[config.mk]
export PLATFORM = ihp-sg13g2
export DESIGN_NAME = ws2812_frame_driver
export DESIGN_NICKNAME = d
export VERILOG_FILES = /design/src/rtl/ws2812_pkg.sv /design/src/rtl/ws2812_bit_tx.sv /design/src/rtl/ws2812_frame_driver.sv
export SDC_FILE = /design/constraint.sdc
export NUM_CORES = 1
export LEC_CHECK = 0
export ABC_AREA = 1
export BUFFER_PORTS_ARGS = -buffer_cell sg13g2_buf_2
export CORE_ASPECT_RATIO = 1.25
export CORE_MARGIN = 24
export CORE_UTILIZATION = 45
export CTS_CLUSTER_SIZE = 6
export DETAILED_ROUTE_END_ITERATION = 10
export PLACE_DENSITY = 0.67
export RECOVER_POWER = 25
export REMOVE_ABC_BUFFERS = 1
export SETUP_SLACK_MARGIN = 0.15
export SKIP_CTS_REPAIR_TIMING = 1
export SLEW_MARGIN = 10
export SYNTH_ARGS = -nofsm -noshare
export SYNTH_HDL_FRONTEND = slang
export SYNTH_SLANG_ARGS = --single-unit
[constraint.sdc]
create_clock -name clk -period 1.31 [get_ports clk]
set_clock_uncertainty 0.05 [all_clocks]
set_input_delay 0 -clock clk [delete_from_list [all_inputs] [get_ports clk]]
set_output_delay 0 -clock clk [all_outputs]
set_load 0.005 [all_outputs]
[src/rtl/ws2812_pkg.sv]
// Shared types and helpers for the WS2812 frame driver.
// Optional brightness scaling is enabled by defining WS2812_BRIGHTNESS_EN.
package ws2812_pkg;

  typedef enum logic [2:0] {IDLE, FETCH, CAPTURE, SEND, LATCH} state_t;

  localparam int BITS_PER_LED = 24;

  // RAM word is 0x00RRGGBB; the strip expects G, then R, then B.
  function automatic logic [23:0] grb_reorder(input logic [31:0] word);
    return {word[15:8], word[23:16], word[7:0]};
  endfunction

endpackage

[src/rtl/ws2812_bit_tx.sv]
// WS2812 bit serialiser: 24-bit shift register plus a per-bit down-counter.
// Loading on the final cycle of a word continues the stream with no gap.
module ws2812_bit_tx
  import ws2812_pkg::*;
#(
  parameter int BIT_CYC = 63,
  parameter int T0H_CYC = 20,
  parameter int T1H_CYC = 40
) (
  input  logic        clk,
  input  logic        reset_n,
  input  logic        load,
  input  logic [23:0] data,
  output logic        dout,
  output logic        last_bit_first_cycle,
  output logic        word_done
);

  localparam int CW = (BIT_CYC > 1) ? $clog2(BIT_CYC) : 1;
  localparam logic [CW-1:0] CNT_TOP  = CW'(BIT_CYC - 1);
  localparam logic [CW-1:0] EDGE_0   = CW'(BIT_CYC - T0H_CYC);
  localparam logic [CW-1:0] EDGE_1   = CW'(BIT_CYC - T1H_CYC);
  localparam logic [4:0]    LAST_BIT = 5'(BITS_PER_LED - 1);

  logic [23:0]   shreg;
  logic [CW-1:0] cnt;
  logic [4:0]    bit_idx;
  logic          active;

  assign last_bit_first_cycle = active && (bit_idx == LAST_BIT) && (cnt == CNT_TOP);
  assign word_done            = active && (bit_idx == LAST_BIT) && (cnt == '0);

  // dout is registered: each update computes the level for the following cycle.
  always_ff @(posedge clk or negedge reset_n) begin
    if (!reset_n) begin
      shreg   <= '0;
      cnt     <= '0;
      bit_idx <= '0;
      active  <= 1'b0;
      dout    <= 1'b0;
    end else if (load) begin
      shreg   <= data;
      cnt     <= CNT_TOP;
      bit_idx <= '0;
      active  <= 1'b1;
      dout    <= 1'b1;
    end else if (active) begin
      if (cnt == '0) begin
        if (bit_idx == LAST_BIT) begin
          active <= 1'b0;
          dout   <= 1'b0;
        end else begin
          shreg   <= {shreg[22:0], 1'b0};
          bit_idx <= bit_idx + 5'd1;
          cnt     <= CNT_TOP;
          dout    <= 1'b1;
        end
      end else begin
        cnt  <= cnt - 1'b1;
        dout <= (cnt > (shreg[23] ? EDGE_1 : EDGE_0));
      end
    end
  end

endmodule

[src/rtl/ws2812_frame_driver.sv]
// Reads NUM_LEDS colour words from RAM port 2 and streams them to a WS2812 strip.
// Define WS2812_BRIGHTNESS_EN to add a per-frame brightness input.
//
// state   | meaning
// IDLE    | waiting for start
// FETCH   | read of LED 0 issued to RAM
// CAPTURE | LED 0 word arrives, loaded into serialiser
// SEND    | bits on the wire; next word prefetched during bit 23
// LATCH   | strip latch low period, done on its final cycle
module ws2812_frame_driver
  import ws2812_pkg::*;
#(
  parameter int NUM_LEDS  = 64,
  parameter int BASE_ADDR = 0,
  parameter int ADDR_W    = 13,
  parameter int T0H_CYC   = 20,
  parameter int T1H_CYC   = 40,
  parameter int BIT_CYC   = 63,
  parameter int LATCH_CYC = 15000
) (
  input  logic              clk,
  input  logic              reset_n,
  input  logic              start,
`ifdef WS2812_BRIGHTNESS_EN
  input  logic [7:0]        brightness,
`endif
  output logic              busy,
  output logic              done,
  output logic [ADDR_W-1:0] mem_address,
  output logic              mem_chipselect,
  output logic              mem_write,
  output logic [3:0]        mem_byteenable,
  output logic              mem_clken,
  input  logic [31:0]       mem_readdata,
  output logic              led_dout
);

  if (NUM_LEDS < 1 || BASE_ADDR + NUM_LEDS > 8192) begin : g_bad_range
    $error("ws2812_frame_driver: LED range exceeds RAM");
  end
  if (BIT_CYC <= T1H_CYC) begin : g_bad_timing
    $error("ws2812_frame_driver: BIT_CYC must exceed T1H_CYC");
  end

  localparam int LW = (LATCH_CYC > 1) ? $clog2(LATCH_CYC) : 1;
  localparam logic [LW-1:0]     LATCH_TOP = LW'(LATCH_CYC - 1);
  localparam logic [ADDR_W-1:0] LAST_IDX  = ADDR_W'(NUM_LEDS - 1);

  state_t            state;
  logic [ADDR_W-1:0] idx;
  logic [LW-1:0]     latch_cnt;
  logic [23:0]       shadow;
  logic [23:0]       rd_grb;
  logic [23:0]       tx_data;
  logic              prefetch, prefetch_q;
  logic              tx_load, tx_last_first, tx_word_done;

  assign mem_write      = 1'b0;
  assign mem_byteenable = 4'hF;
  assign mem_clken      = 1'b1;

  assign prefetch       = (state == SEND) && tx_last_first && (idx != LAST_IDX);
  assign mem_chipselect = (state == FETCH) || prefetch;
  assign mem_address    = ADDR_W'(BASE_ADDR) + idx + {{(ADDR_W-1){1'b0}}, prefetch};

`ifdef WS2812_BRIGHTNESS_EN
  logic [7:0] bright_q;

  function automatic logic [7:0] dim(input logic [7:0] c, input logic [7:0] b);
    logic [15:0] p;
    p = {8'd0, c} * ({8'd0, b} + 16'd1);
    return p[15:8];
  endfunction

  always_ff @(posedge clk or negedge reset_n) begin
    if (!reset_n)                   bright_q <= 8'hFF;
    else if (state == IDLE && start) bright_q <= brightness;
  end

  assign rd_grb = {dim(grb_reorder(mem_readdata)[23:16], bright_q),
                   dim(grb_reorder(mem_readdata)[15:8],  bright_q),
                   dim(grb_reorder(mem_readdata)[7:0],   bright_q)};
`else
  assign rd_grb = grb_reorder(mem_readdata);
`endif

  assign tx_load = (state == CAPTURE) ||
                   ((state == SEND) && tx_word_done && (idx != LAST_IDX));
  assign tx_data = (state == CAPTURE) ? rd_grb : shadow;

  always_ff @(posedge clk or negedge reset_n) begin
    if (!reset_n) begin
      state      <= IDLE;
      idx        <= '0;
      busy       <= 1'b0;
      done       <= 1'b0;
      latch_cnt  <= '0;
      shadow     <= '0;
      prefetch_q <= 1'b0;
    end else begin
      prefetch_q <= prefetch;
      if (prefetch_q) shadow <= rd_grb;
      case (state)
        IDLE: begin
          done <= 1'b0;
          if (start) begin
            idx   <= '0;
            busy  <= 1'b1;
            state <= FETCH;
          end
        end
        FETCH:   state <= CAPTURE;
        CAPTURE: state <= SEND;
        SEND: begin
          if (tx_word_done) begin
            if (idx == LAST_IDX) begin
              state     <= LATCH;
              latch_cnt <= LATCH_TOP;
              done      <= (LATCH_TOP == '0);
            end else begin
              idx <= idx + 1'b1;
            end
          end
        end
        LATCH: begin
          if (latch_cnt == '0) begin
            state <= IDLE;
            busy  <= 1'b0;
            done  <= 1'b0;
            idx   <= '0;
          end else begin
            latch_cnt <= latch_cnt - 1'b1;
            done      <= (latch_cnt == LW'(1));
          end
        end
        default: state <= IDLE;
      endcase
    end
  end

  ws2812_bit_tx #(
    .BIT_CYC(BIT_CYC),
    .T0H_CYC(T0H_CYC),
    .T1H_CYC(T1H_CYC)
  ) u_bit_tx (
    .clk                  (clk),
    .reset_n              (reset_n),
    .load                 (tx_load),
    .data                 (tx_data),
    .dout                 (led_dout),
    .last_bit_first_cycle (tx_last_first),
    .word_done            (tx_word_done)
  );

endmodule

==> out/metrics.csv, run 1 <==
stage;metric;value;unit
min_path;classification of the worst-slack hold path;in -> reg;
run_status;status;finished, violations left;
synthesis;YS warnings;1;
timing;number of hold violations in the final report;0;
die;effective utilization at floorplan;46.16;%
synthesis;leading register cell type out of synthesis;dfrbpq_1;
placed_design;post-DP HPWL;13540;um
die;CORE AREA;20580;sq um
cts;level count of the clock H-tree;4;
placed_design;gpl congestion;0.5141;
timing;count of final setup violators;78;
drt;count of routing violations after the opening detailed-route iteration;320;
placed_design;area post-placement;10740;sq um
synthesis;average cell area after synthesis;13.59;sq um
critical_path;Reg2Reg Launch Point;idx[1];
drt;routed vias;5200;
power;internal power component;7.645;mW
power;sequential share of power;51.2;%
final_layout;Fill cells;1018;
synthesis;number of storage elements in the synthesis netlist;94;
critical_path;endpoint required time on the critical path;1260;ps
power;combinational share of power;21.6;%
placed_design;placed cell count;854;
critical_path;critical path launch point type;flip-flop;
grt;global-route wire length before repair;28170;um
timing;Final Slew Violations;0;
drt;detail-routed net length per standard cell;20.97;um
power;switching power total;2.293;mW
power;switching part of the total power;23.07;%
synthesis;most area-consuming cells after synthesis;dfrbpq_1 (48%), nand2_1 (18%), o21ai_1 (11%);
final_layout;most frequent standard cell in the layout excluding fill and tap cells;nand2_1;
drt;Post-Route WL;19840;um
power;largest vdd supply drop;12.19;mV
timing;max-fanout violation count;1;
critical_path;FF-to-FF path depth;14;
cts;Clock Latency Late Sink;300;ps
synthesis;number of distinct library cells after synthesis;30;
final_layout;post-layout net count;981;
cts;TritonCTS clock tree;built;
grt;GRT Residual Overflow;0;
die;Die X;177.9;um
cts;clock-pin slew of the registers on the worst-case setup and hold paths;30;ps
critical_path;cell at the slowest stage of the critical path;dfrbpq_2;
min_path;launch instance of the worst min-delay path;mem_readdata[13];
grt;maximum number of pins on one net before global-route repair;17;
final_layout;total area of multi-input combinational cells;4454;sq um
timing;measured slew at the worst slew-check pin;244.0;ps
min_path;end point of the worst hold path;shadow[21];
final_layout;final instance count without filler cells;946;
die;area of the die;37440;sq um
cts;root buf cell;buf_8;
synthesis;sequential area share after synthesis;48.49;%
run_status;violated checks;max-fanout violations, negative setup slack;
timing;crit path time final;1626;ps
critical_path;maximum fanout along the worst path;4;
critical_path;Arr. time, crit path;1580;ps
synthesis;Yosys top cell by area;dfrbpq_1;
cts;number of clock sinks;94;
final_layout;cell area after layout;13270;sq um
synthesis;synthesized netlist cell count;699;
power;clock network power share;27.2;%
timing;final clock period utilization by the worst path;124.1;%
critical_path;cells along the critical path;nand2_2 > nor2_2 > buf_8 > nand4_1 > nor3_2 > buf_2 > buf_1 > xnor2_1 > o21ai_1 > buf_2;
drt;Final ANT Viol Nets;0;
power;Leak Pwr;565.5;nW
die;count of boundary I/O pins;58;
drt;number of design rule violations left after detail routing;0;
critical_path;Critical Path Sink Type;output port;
die;Site Rows;42;
synthesis;total standard cell area after synthesis;9497;sq um
drt;mean number of vias per cell;5.497;
grt;via count of the first global-routing pass;4836;
die;Die Height;210.4;um
final_layout;synthesis-to-finish area growth;39.74;%
power;total power density per cell area;748.9;nW/um^2
critical_path;flop-to-flop setup slack;-210;ps
grt;initial antenna violation count;0;
final_layout;share of layout cells above drive strength 1;27.48;%
timing;Slew headroom;90.27;%
grt;overall fraction of global-route tracks in use;6.369;%
critical_path;cell occurring most often along the worst timing path;buf_2;
cts;number of buffers between clock root and the deepest sink;2;
timing;maximum clock frequency;615.0;MHz
final_layout;most frequent cells in the layout;nand2_1 (143), buf_1 (132), o21ai_1 (112), nand2_2 (94), dfrbpq_1 (89);
timing;setup repair after global routing missed its margin;yes;
critical_path;capture point of the worst reg-to-reg path;u_bit_tx.shreg[15];
final_layout;flip-flop and latch area;4614;sq um
final_layout;number of diodes;0;
synthesis;top-area cell type share of the netlist area;48.49;%
min_path;number of instances on the worst hold path;4;
placed_design;number of port buffers;43;
critical_path;Critical Setup Path Class;reg -> out;
critical_path;slowest stage delay, CP;190;ps
drt;number of iterations in the first detailed-routing pass;4;
timing;post-route setup slack;-315.9;ps
die;Well Taps;0;
cts;clock buffer count from CTS;17;
flow_run;max cap viols;0;
-- power by group through the flow --
stage                     Clock, mW  Sequential, mW  Combinational, mW
after floorplan                   0            5.04               1.02
after global placement            0            5.03               1.59
after detailed placement          0            5.04               1.66
after CTS                      2.75            5.01               1.67
after global routing           2.86            5.14               2.37
final                          2.70            5.09               2.15
-- routing by layer --
layer	GRT usage, %	up-vias	wire length (um)	part of all wire, %
Metal1	-	2769	-	-
Metal2	16.65	2307	11940	60
Metal3	9.517	124	7321	37
Metal4	0	0	583	2.9
Metal5	0	-	0	0
-- synthesized netlist by cell type, types with 2 or more instances --
cell,count
buf_1,23
nand2_2,4
o21ai_1,112
nor2b_1,2
nor4_1,3
inv_1,88
nand2b_1,6
nor3_2,2
nand4_1,9
xor2_1,2
nor2_1,30
buf_4,9
dfrbpq_1,94
nand2_1,233
buf_8,2
a21oi_1,17
nand3_1,15
buf_2,3
nor2_2,7
xnor2_1,16
or2_1,3
nor3_1,11
-- worst max path at each step --
stage	to	from	depth (start not counted)
CTS	mem_address[3]	u_bit_tx.bit_idx[2]	9
global route	mem_address[10]	idx[1]	10
finish	mem_address[10]	idx[1]	10
global placement	idx[3]	u_bit_tx.cnt[1]	12
detailed placement	idx[8]	u_bit_tx.cnt[1]	12
floorplan	u_bit_tx.shreg[10]	state[0]	10
-- per-stage QoR --
step | util (%) | setup WS [ps] | total power [mW] | TNS (ps) | hold slack, ps
floorplan | - | -1049 | 6.057 | -36570 | 45.57
global placement | 52.20 | -75.92 | 6.612 | -1590 | 117.0
detailed placement | 52.20 | -149.2 | 6.701 | -4971 | 120.5
CTS | 55.90 | -290.5 | 9.432 | -8732 | -213.6
global route | 64.50 | -454.8 | 10.37 | -18540 | 172.2
finish | 64.50 | -315.9 | 9.938 | -11160 | 194.8
-- flip-flops by register name, indices dropped and copies added (netlist names) --
name	cells
shadow	24
u_bit_tx.shreg	24
latch_cnt	14
idx	13
u_bit_tx.cnt	6
u_bit_tx.bit_idx	5
state	3
busy	1
done	1
prefetch_q	1
u_bit_tx.active	1
u_bit_tx.dout	1
-- logic make-up after synthesis --
| group | after synthesis | synth area share (%) |
|---|---|---|
| flops | 94 | 48.49 |
| other cells | 2 | 0.1528 |
| simple gates | 328 | 26.98 |
| buf+inv | 127 | 9.152 |
| xor+xnor | 18 | 2.751 |
| compound gates | 130 | 12.48 |
-- worst max-delay path: cells and delay by family (launching register included) --
kind / cells / cell delay, ps
AND/OR/NAND/NOR: 4 / 470
buffers and inverters: 4 / 400
flip-flops: 1 / 190
AO/OA/AOI/OAI: 1 / 120
XOR/XNOR: 1 / 80
-- layout make-up --
type	count	area share [%]
Sequential cell	94	34.77
Multi-Input combinational cell	476	33.57
Timing Repair Buffer	261	21.71
Clock buffer	17	5.647
Inverter	90	3.897
Tie cell	6	0.3281
Clock inverter	2	0.08203
(Power assumes the default switching activity.)
==> run 2, diff against run 1 <==
--- a/config.mk
+++ b/config.mk
@@ -7,4 +7,4 @@
 export LEC_CHECK = 0
-export ABC_AREA = 1
 export BUFFER_PORTS_ARGS = -buffer_cell sg13g2_buf_2
+export CAP_MARGIN = 20
 export CORE_ASPECT_RATIO = 1.25
@@ -14,3 +14,3 @@
 export DETAILED_ROUTE_END_ITERATION = 10
-export PLACE_DENSITY = 0.67
+export PLACE_DENSITY = 0.68
 export RECOVER_POWER = 25
--- a/constraint.sdc
+++ b/constraint.sdc
@@ -4,2 +4,2 @@
 set_output_delay 0 -clock clk [all_outputs]
-set_load 0.005 [all_outputs]
+set_load 0.05 [all_outputs]
==> out/metrics.csv, run 2 <==
stage;metric;value;unit;change
synthesis;synthesized netlist cell count;553;;-21%
final_layout;synthesis-to-finish area growth;32.91;%;
synthesis;most used standard cell by instance count after synthesis;dfrbpq_1;;
run_status;status;finished, violations left;;
cts;number of buffers between clock root and the deepest sink;2;;unchanged
final_layout;largest registers;shadow (24), u_bit_tx.shreg (24), latch_cnt (14);;
final_layout;post-layout net count;788;;-20%
critical_path;crit path launch;u_bit_tx.cnt[2];;
synthesis;most area-consuming cells after synthesis;dfrbpq_1 (50%), o21ai_1 (6.1%), a21oi_1 (5.2%);;
timing;Final Slew Violations;0;;unchanged
run_status;violated checks;max-fanout violations, negative setup slack;;
timing;post-route setup slack;-401.1;ps;-85.16 ps
flow_run;max cap viols;0;;unchanged
cts;number of clock sinks;94;;unchanged
final_layout;total area of multi-input combinational cells;4248;sq um;-4.6%
grt;maximum number of pins on one net before global-route repair;17;;unchanged
power;Leak Pwr;573.5;nW;+1.4%
die;Well Taps;0;;unchanged
final_layout;number of diodes;0;;unchanged
grt;overall fraction of global-route tracks in use;6.747;%;+0.38 points
synthesis;YS warnings;1;;unchanged
die;effective utilization at floorplan;46.80;%;+0.64 points
grt;global-route wire length before repair;28740;um;+2.0%
min_path;launch instance of the worst min-delay path;mem_readdata[6];;
synthesis;leading register cell type out of synthesis;dfrbpq_1;;
final_layout;core utilization of the finished layout;62.20;%;-2.3 points
timing;maximum clock frequency;584.4;MHz;-5.0%
critical_path;Arr. time, crit path;1660;ps;+80 ps
critical_path;endpoint required time on the critical path;1260;ps;about the same
final_layout;cell area after layout;12350;sq um;-6.9%
placed_design;gpl congestion;0.5161;;+0.39%
synthesis;total standard cell area after synthesis;9295;sq um;-2.1%
synthesis;number of storage elements in the synthesis netlist;94;;unchanged
power;total power density per cell area;545.5;nW/um^2;-27%
grt;GRT Residual Overflow;0;;unchanged
drt;detail-routed net length per standard cell;25.73;um;+23%
placed_design;post-DP HPWL;13880;um;+2.5%
drt;mean number of vias per cell;6.283;;+14%
final_layout;Fill cells;995;;-2.3%
timing;count of final setup violators;80;;+2.6%
timing;setup TNS;-17520;ps;-6364 ps
drt;count of routing violations after the opening detailed-route iteration;326;;+1.9%
synthesis;Yosys top cell by area;dfrbpq_1;;
timing;max-fanout violation count;1;;unchanged
cts;TritonCTS clock tree;built;;
final_layout;most frequent cells in the layout;buf_1 (112), dfrbpq_1 (90), o21ai_1 (62), buf_2 (53), a21oi_2 (42);;
synthesis;top-area cell type share of the netlist area;49.54;%;+1.1 points
cts;root buf cell;buf_8;;
min_path;classification of the worst-slack hold path;in -> reg;;
critical_path;maximum fanout along the worst path;5;;+1
drt;routed vias;4731;;-9.0%
critical_path;endpoint of the worst setup timing path;mem_address[10];;
placed_design;placed cell count;679;;-20%
critical_path;Critical Path Sink Type;output port;;
die;CORE AREA;19860;sq um;-3.5%
grt;initial antenna violation count;0;;unchanged
critical_path;flop-to-flop setup slack;-320;ps;-110 ps
cts;clock buffer count from CTS;17;;unchanged
cts;clock-pin slew of the registers on the worst-case setup and hold paths;30;ps;about the same
die;Site Rows;41;;-2.4%
timing;final clock period utilization by the worst path;130.6;%;+6.5 points
placed_design;area post-placement;10280;sq um;-4.3%
synthesis;average cell area after synthesis;16.81;sq um;+24%
die;Die X;176.6;um;-0.78%
synthesis;ranking of synthesized cells by instance count;dfrbpq_1 (94), o21ai_1 (62), a21oi_1 (53);;
drt;number of design rule violations left after detail routing;0;;unchanged
die;count of boundary I/O pins;58;;unchanged
placed_design;number of port buffers;43;;unchanged
die;area of the die;36840;sq um;-1.6%
critical_path;Reg2Reg Launch Point;idx[9];;
cts;level count of the clock H-tree;4;;unchanged
timing;setup repair after global routing missed its margin;yes;;
critical_path;Critical Setup Path Class;reg -> out;;
placed_design;pre-CTS worst setup slack;-228.7;ps;-79.54 ps
synthesis;number of distinct library cells after synthesis;35;;+17%
critical_path;capture point of the worst reg-to-reg path;u_bit_tx.shreg[5];;
power;largest vdd supply drop;10.36;mV;-15%
final_layout;final instance count without filler cells;753;;-20%
final_layout;most frequent standard cell in the layout excluding fill and tap cells;buf_1;;
critical_path;FF-to-FF path depth;10;;-4
critical_path;critical path launch point type;flip-flop;;
timing;crit path time final;1711;ps;+85.16 ps
timing;Slew headroom;89.33;%;-0.94 points
final_layout;share of layout cells above drive strength 1;24.97;%;-2.5 points
synthesis;sequential area share after synthesis;49.54;%;+1.1 points
drt;number of iterations in the first detailed-routing pass;5;;+1
die;Die Height;208.7;um;-0.82%
timing;measured slew at the worst slew-check pin;267.5;ps;+23.57 ps
drt;Post-Route WL;19370;um;-2.4%
cts;Clock Latency Late Sink;300;ps;about the same
final_layout;flip-flop and latch area;4612;sq um;about the same
grt;via count of the first global-routing pass;4549;;-5.9%
timing;number of hold violations in the final report;0;;unchanged
drt;Final ANT Viol Nets;0;;unchanged
-- run 2: cell count changes in the layout (fill, tap and decap cells not counted), sizes merged, moves of 6 or more --
cell    before  now
buf        252  220
nand2b       6   28
nor2        37   16
mux2         0   26
nand2      237   38
inv         92   20
a21o         0    6
nor3        13   21
and2         1   38
o21ai      112   62
a21oi       18   74
-- run 2: cell families after synthesis --
group / synth area share [%]
AOI/OAI and AO/OA: 16.53
muxes: 5.075
DFF: 49.54
and+or+nand+nor: 19.34
other: 0.1562
buffers and inverters: 6.852
xor gates and xnor gates: 2.499
-- run 2: worst max-delay path, cell delays in order, from the launching register on --
cell	delay, ps
dfrbpq_2	200
buf_8	80
and2_1	100
nand4_1	180
nor4_2	280
buf_2	160
nand3_1	110
xnor2_1	140
buf_8	120
-- run 2: layer usage --
| layer | vias to the layer above | GRT usage (%) | routed length (um) |
|---|---|---|---|
| Metal4 | 0 | 0 | 757 |
| Metal2 | 2214 | 18.07 | 11080 |
| Metal3 | 146 | 9.906 | 7530 |
| Metal5 | - | 0 | 0 |
| Metal1 | 2371 | - | - |
-- run 2: where the power goes --
part / switching, mW / internal, mW
clock: 0.868 / 1.83
combinational: 0.109 / 0.111
sequential: 0.0131 / 3.81
total: 0.990 / 5.75
-- run 2: cell type report --
class                   instances  share of cell area [%]
clock buffers                  17                   6.066
clock inverters                 2                 0.08812
inverters                      18                  0.8371
multi-input cells             387                   34.38
flip-flops and latches         94                   37.33
tie cells                       6                  0.3525
repair buffers                229                   20.94
-- run 2: per-stage QoR --
step | hold slack [ps] | power, mW
final | 215.7 | 6.739
after detailed placement | 149.0 | 4.017
after CTS | -171.7 | 6.725
after global placement | 147.0 | 4.010
after global routing | 202.4 | 6.890
after floorplan | 47.01 | 3.926
-- run 2: how the worst min path moves through the flow --
stage	endpoint	slack, ps	depth (start not counted)
after floorplan	busy	50	0
after global placement	shadow[16]	150	2
after detailed placement	shadow[18]	150	2
after CTS	shadow[16]	-170	2
after global routing	shadow[13]	200	3
final	shadow[6]	220	3
==> run 3, diff against run 2 <==
CTS_BUF_LIST = sg13g2_buf_4 sg13g2_buf_8   (was default)
SETUP_SLACK_MARGIN = 0.4   (was 0.15)
==> out/metrics.csv, run 3 (synthesis results as in run 2) <==
stage;metric;value;unit;change
grt;initial antenna violation count;0;;unchanged
timing;Slew headroom;89.54;%;+0.21 points
timing;setup TNS;-14890;ps;+2625 ps
grt;GRT Residual Overflow;0;;unchanged
die;count of boundary I/O pins;58;;unchanged
placed_design;number of port buffers;43;;unchanged
grt;via count of the first global-routing pass;4506;;-0.95%
timing;measured slew at the worst slew-check pin;262.2;ps;-5.371 ps
timing;final clock period utilization by the worst path;126.4;%;-4.2 points
placed_design;placed cell count;679;;unchanged
cts;level count of the clock H-tree;4;;unchanged
grt;maximum number of pins on one net before global-route repair;17;;unchanged
final_layout;number of diodes;0;;unchanged
cts;number of clock sinks;94;;unchanged
critical_path;critical path launch point type;flip-flop;;
die;Die X;176.6;um;unchanged
die;CORE AREA;19860;sq um;unchanged
timing;post-route setup slack;-346.4;ps;+54.69 ps
critical_path;Arr. time, crit path;1610;ps;-50 ps
final_layout;core utilization of the finished layout;61.26;%;-0.94 points
timing;maximum clock frequency;603.7;MHz;+3.3%
flow_run;max cap viols;0;;unchanged
drt;Post-Route WL;19370;um;unchanged
drt;amount of wire on Metal4 after detailed routing;861;um;+14%
timing;Final Slew Violations;0;;unchanged
critical_path;maximum fanout along the worst path;5;;unchanged
cts;Clock Latency Late Sink;230;ps;-70 ps
drt;detail-routed net length per standard cell;25.56;um;-0.66%
cts;root buf cell;buf_8;;
placed_design;post-DP HPWL;13880;um;unchanged
drt;count of routing violations after the opening detailed-route iteration;358;;+9.8%
cts;clock-pin slew of the registers on the worst-case setup and hold paths;30;ps;about the same
critical_path;Critical Setup Path Class;reg -> out;;
timing;max-fanout violation count;1;;unchanged
drt;routed vias;4739;;+0.17%
run_status;violated checks;max-fanout violations, negative setup slack;;
placed_design;area post-placement;10280;sq um;unchanged
drt;Final ANT Viol Nets;0;;unchanged
timing;crit path time final;1656;ps;-54.69 ps
timing;count of final setup violators;80;;unchanged
timing;setup repair after global routing missed its margin;yes;;
drt;Metal2 WL;10830;um;-2.3%
die;Well Taps;0;;unchanged
drt;Metal3 wire len;7681;um;+2.0%
timing;number of hold violations in the final report;0;;unchanged
final_layout;synthesis-to-finish area growth;30.90;%;
drt;number of iterations in the first detailed-routing pass;4;;-1
grt;global-route wire length before repair;28380;um;-1.3%
final_layout;most frequent cells in the layout;buf_1 (108), dfrbpq_1 (87), o21ai_1 (62), buf_2 (59), a21oi_2 (54);;
final_layout;most frequent standard cell in the layout excluding fill and tap cells;buf_1;;
cts;clock buffer count from CTS;17;;unchanged
final_layout;largest registers;shadow (24), u_bit_tx.shreg (24), latch_cnt (14);;
die;Site Rows;41;;unchanged
power;Leak Pwr;580.3;nW;+1.2%
die;Die Height;208.7;um;unchanged
placed_design;pre-CTS worst setup slack;-228.7;ps;unchanged
final_layout;flip-flop and latch area;4618;sq um;+0.12%
critical_path;endpoint required time on the critical path;1260;ps;about the same
final_layout;Fill cells;1004;;+0.90%
die;area of the die;36840;sq um;unchanged
final_layout;cell area after layout;12170;sq um;-1.5%
final_layout;total area of multi-input combinational cells;4326;sq um;+1.8%
critical_path;Critical Path Sink Type;output port;;
run_status;status;finished, violations left;;
power;total power density per cell area;469.1;nW/um^2;-14%
power;largest vdd supply drop;11.21;mV;+8.2%
drt;mean number of vias per cell;6.252;;-0.49%
placed_design;gpl congestion;0.5161;;unchanged
drt;number of design rule violations left after detail routing;0;;unchanged
min_path;classification of the worst-slack hold path;in -> async;;
final_layout;final instance count without filler cells;758;;+0.66%
final_layout;post-layout net count;793;;+0.63%
cts;TritonCTS clock tree;built;;
die;effective utilization at floorplan;46.80;%;unchanged
grt;overall fraction of global-route tracks in use;6.650;%;-0.097 points
cts;number of buffers between clock root and the deepest sink;2;;unchanged
final_layout;share of layout cells above drive strength 1;27.97;%;+3.0 points
-- run 3: changes by cell type in the layout (fill, tap and decap cells not counted), moves of 3 or more --
cell | before | now
dfrbpq_2 | 4 | 7
nand2_2 | 16 | 13
buf_2 | 53 | 59
buf_1 | 112 | 108
nand2_1 | 22 | 25
a21oi_1 | 32 | 20
a21oi_2 | 42 | 54
buf_8 | 36 | 53
buf_16 | 16 | 0
dfrbpq_1 | 90 | 87
-- run 3: per-stage QoR --
stage	power, mW	hold slack [ps]
floorplan	3.926	47.01
global placement	4.010	147.0
global route	5.849	230.8
CTS	5.677	-99.42
finish	5.707	212.0
detailed placement	4.017	149.0
-- run 3: final cells by class --
type                    count  area share (%)
multi-input cells         387           35.55
repair buffers            234           21.91
inverters                  18          0.8500
flip-flops and latches     94           37.95
clock buffers              17           3.296
tie cells                   6          0.3579
clock inverters             2         0.08947
-- run 3: final timing paths --
path,from,endpoint,slack (ps),cells past startpoint
max,u_bit_tx.cnt[5],mem_address[11],-350,9
min,reset_n,shadow[10],210,2
max reg2reg,u_bit_tx.cnt[1],u_bit_tx.shreg[14],-320,12
min reg2reg,done,done,250,2
max in group asynchronous,reset_n,idx[4],640,3
min in group clk,done,done,250,2
-- run 3: where the power goes --
group          switching [mW]  internal, mW
combinational           0.111         0.113
sequential             0.0127          3.80
clock                   0.716         0.950
-- run 3: critical path, stage by stage (launching register included) --
cell      delay [ps]
dfrbpq_1         190
buf_2             90
and2_1           110
nand4_1          180
nor4_2           270
buf_2            160
buf_1             90
nand2_2           50
xnor2_1          110
buf_8            120
-- run 3: per-layer routing --
layer | share of wire [%] | global-route usage (%) | vias up
Metal3 | 40 | 9.793 | 155
Metal5 | 0 | 0 | -
Metal1 | - | - | 2378
Metal2 | 56 | 17.77 | 2206
Metal4 | 4.4 | 0 | 0
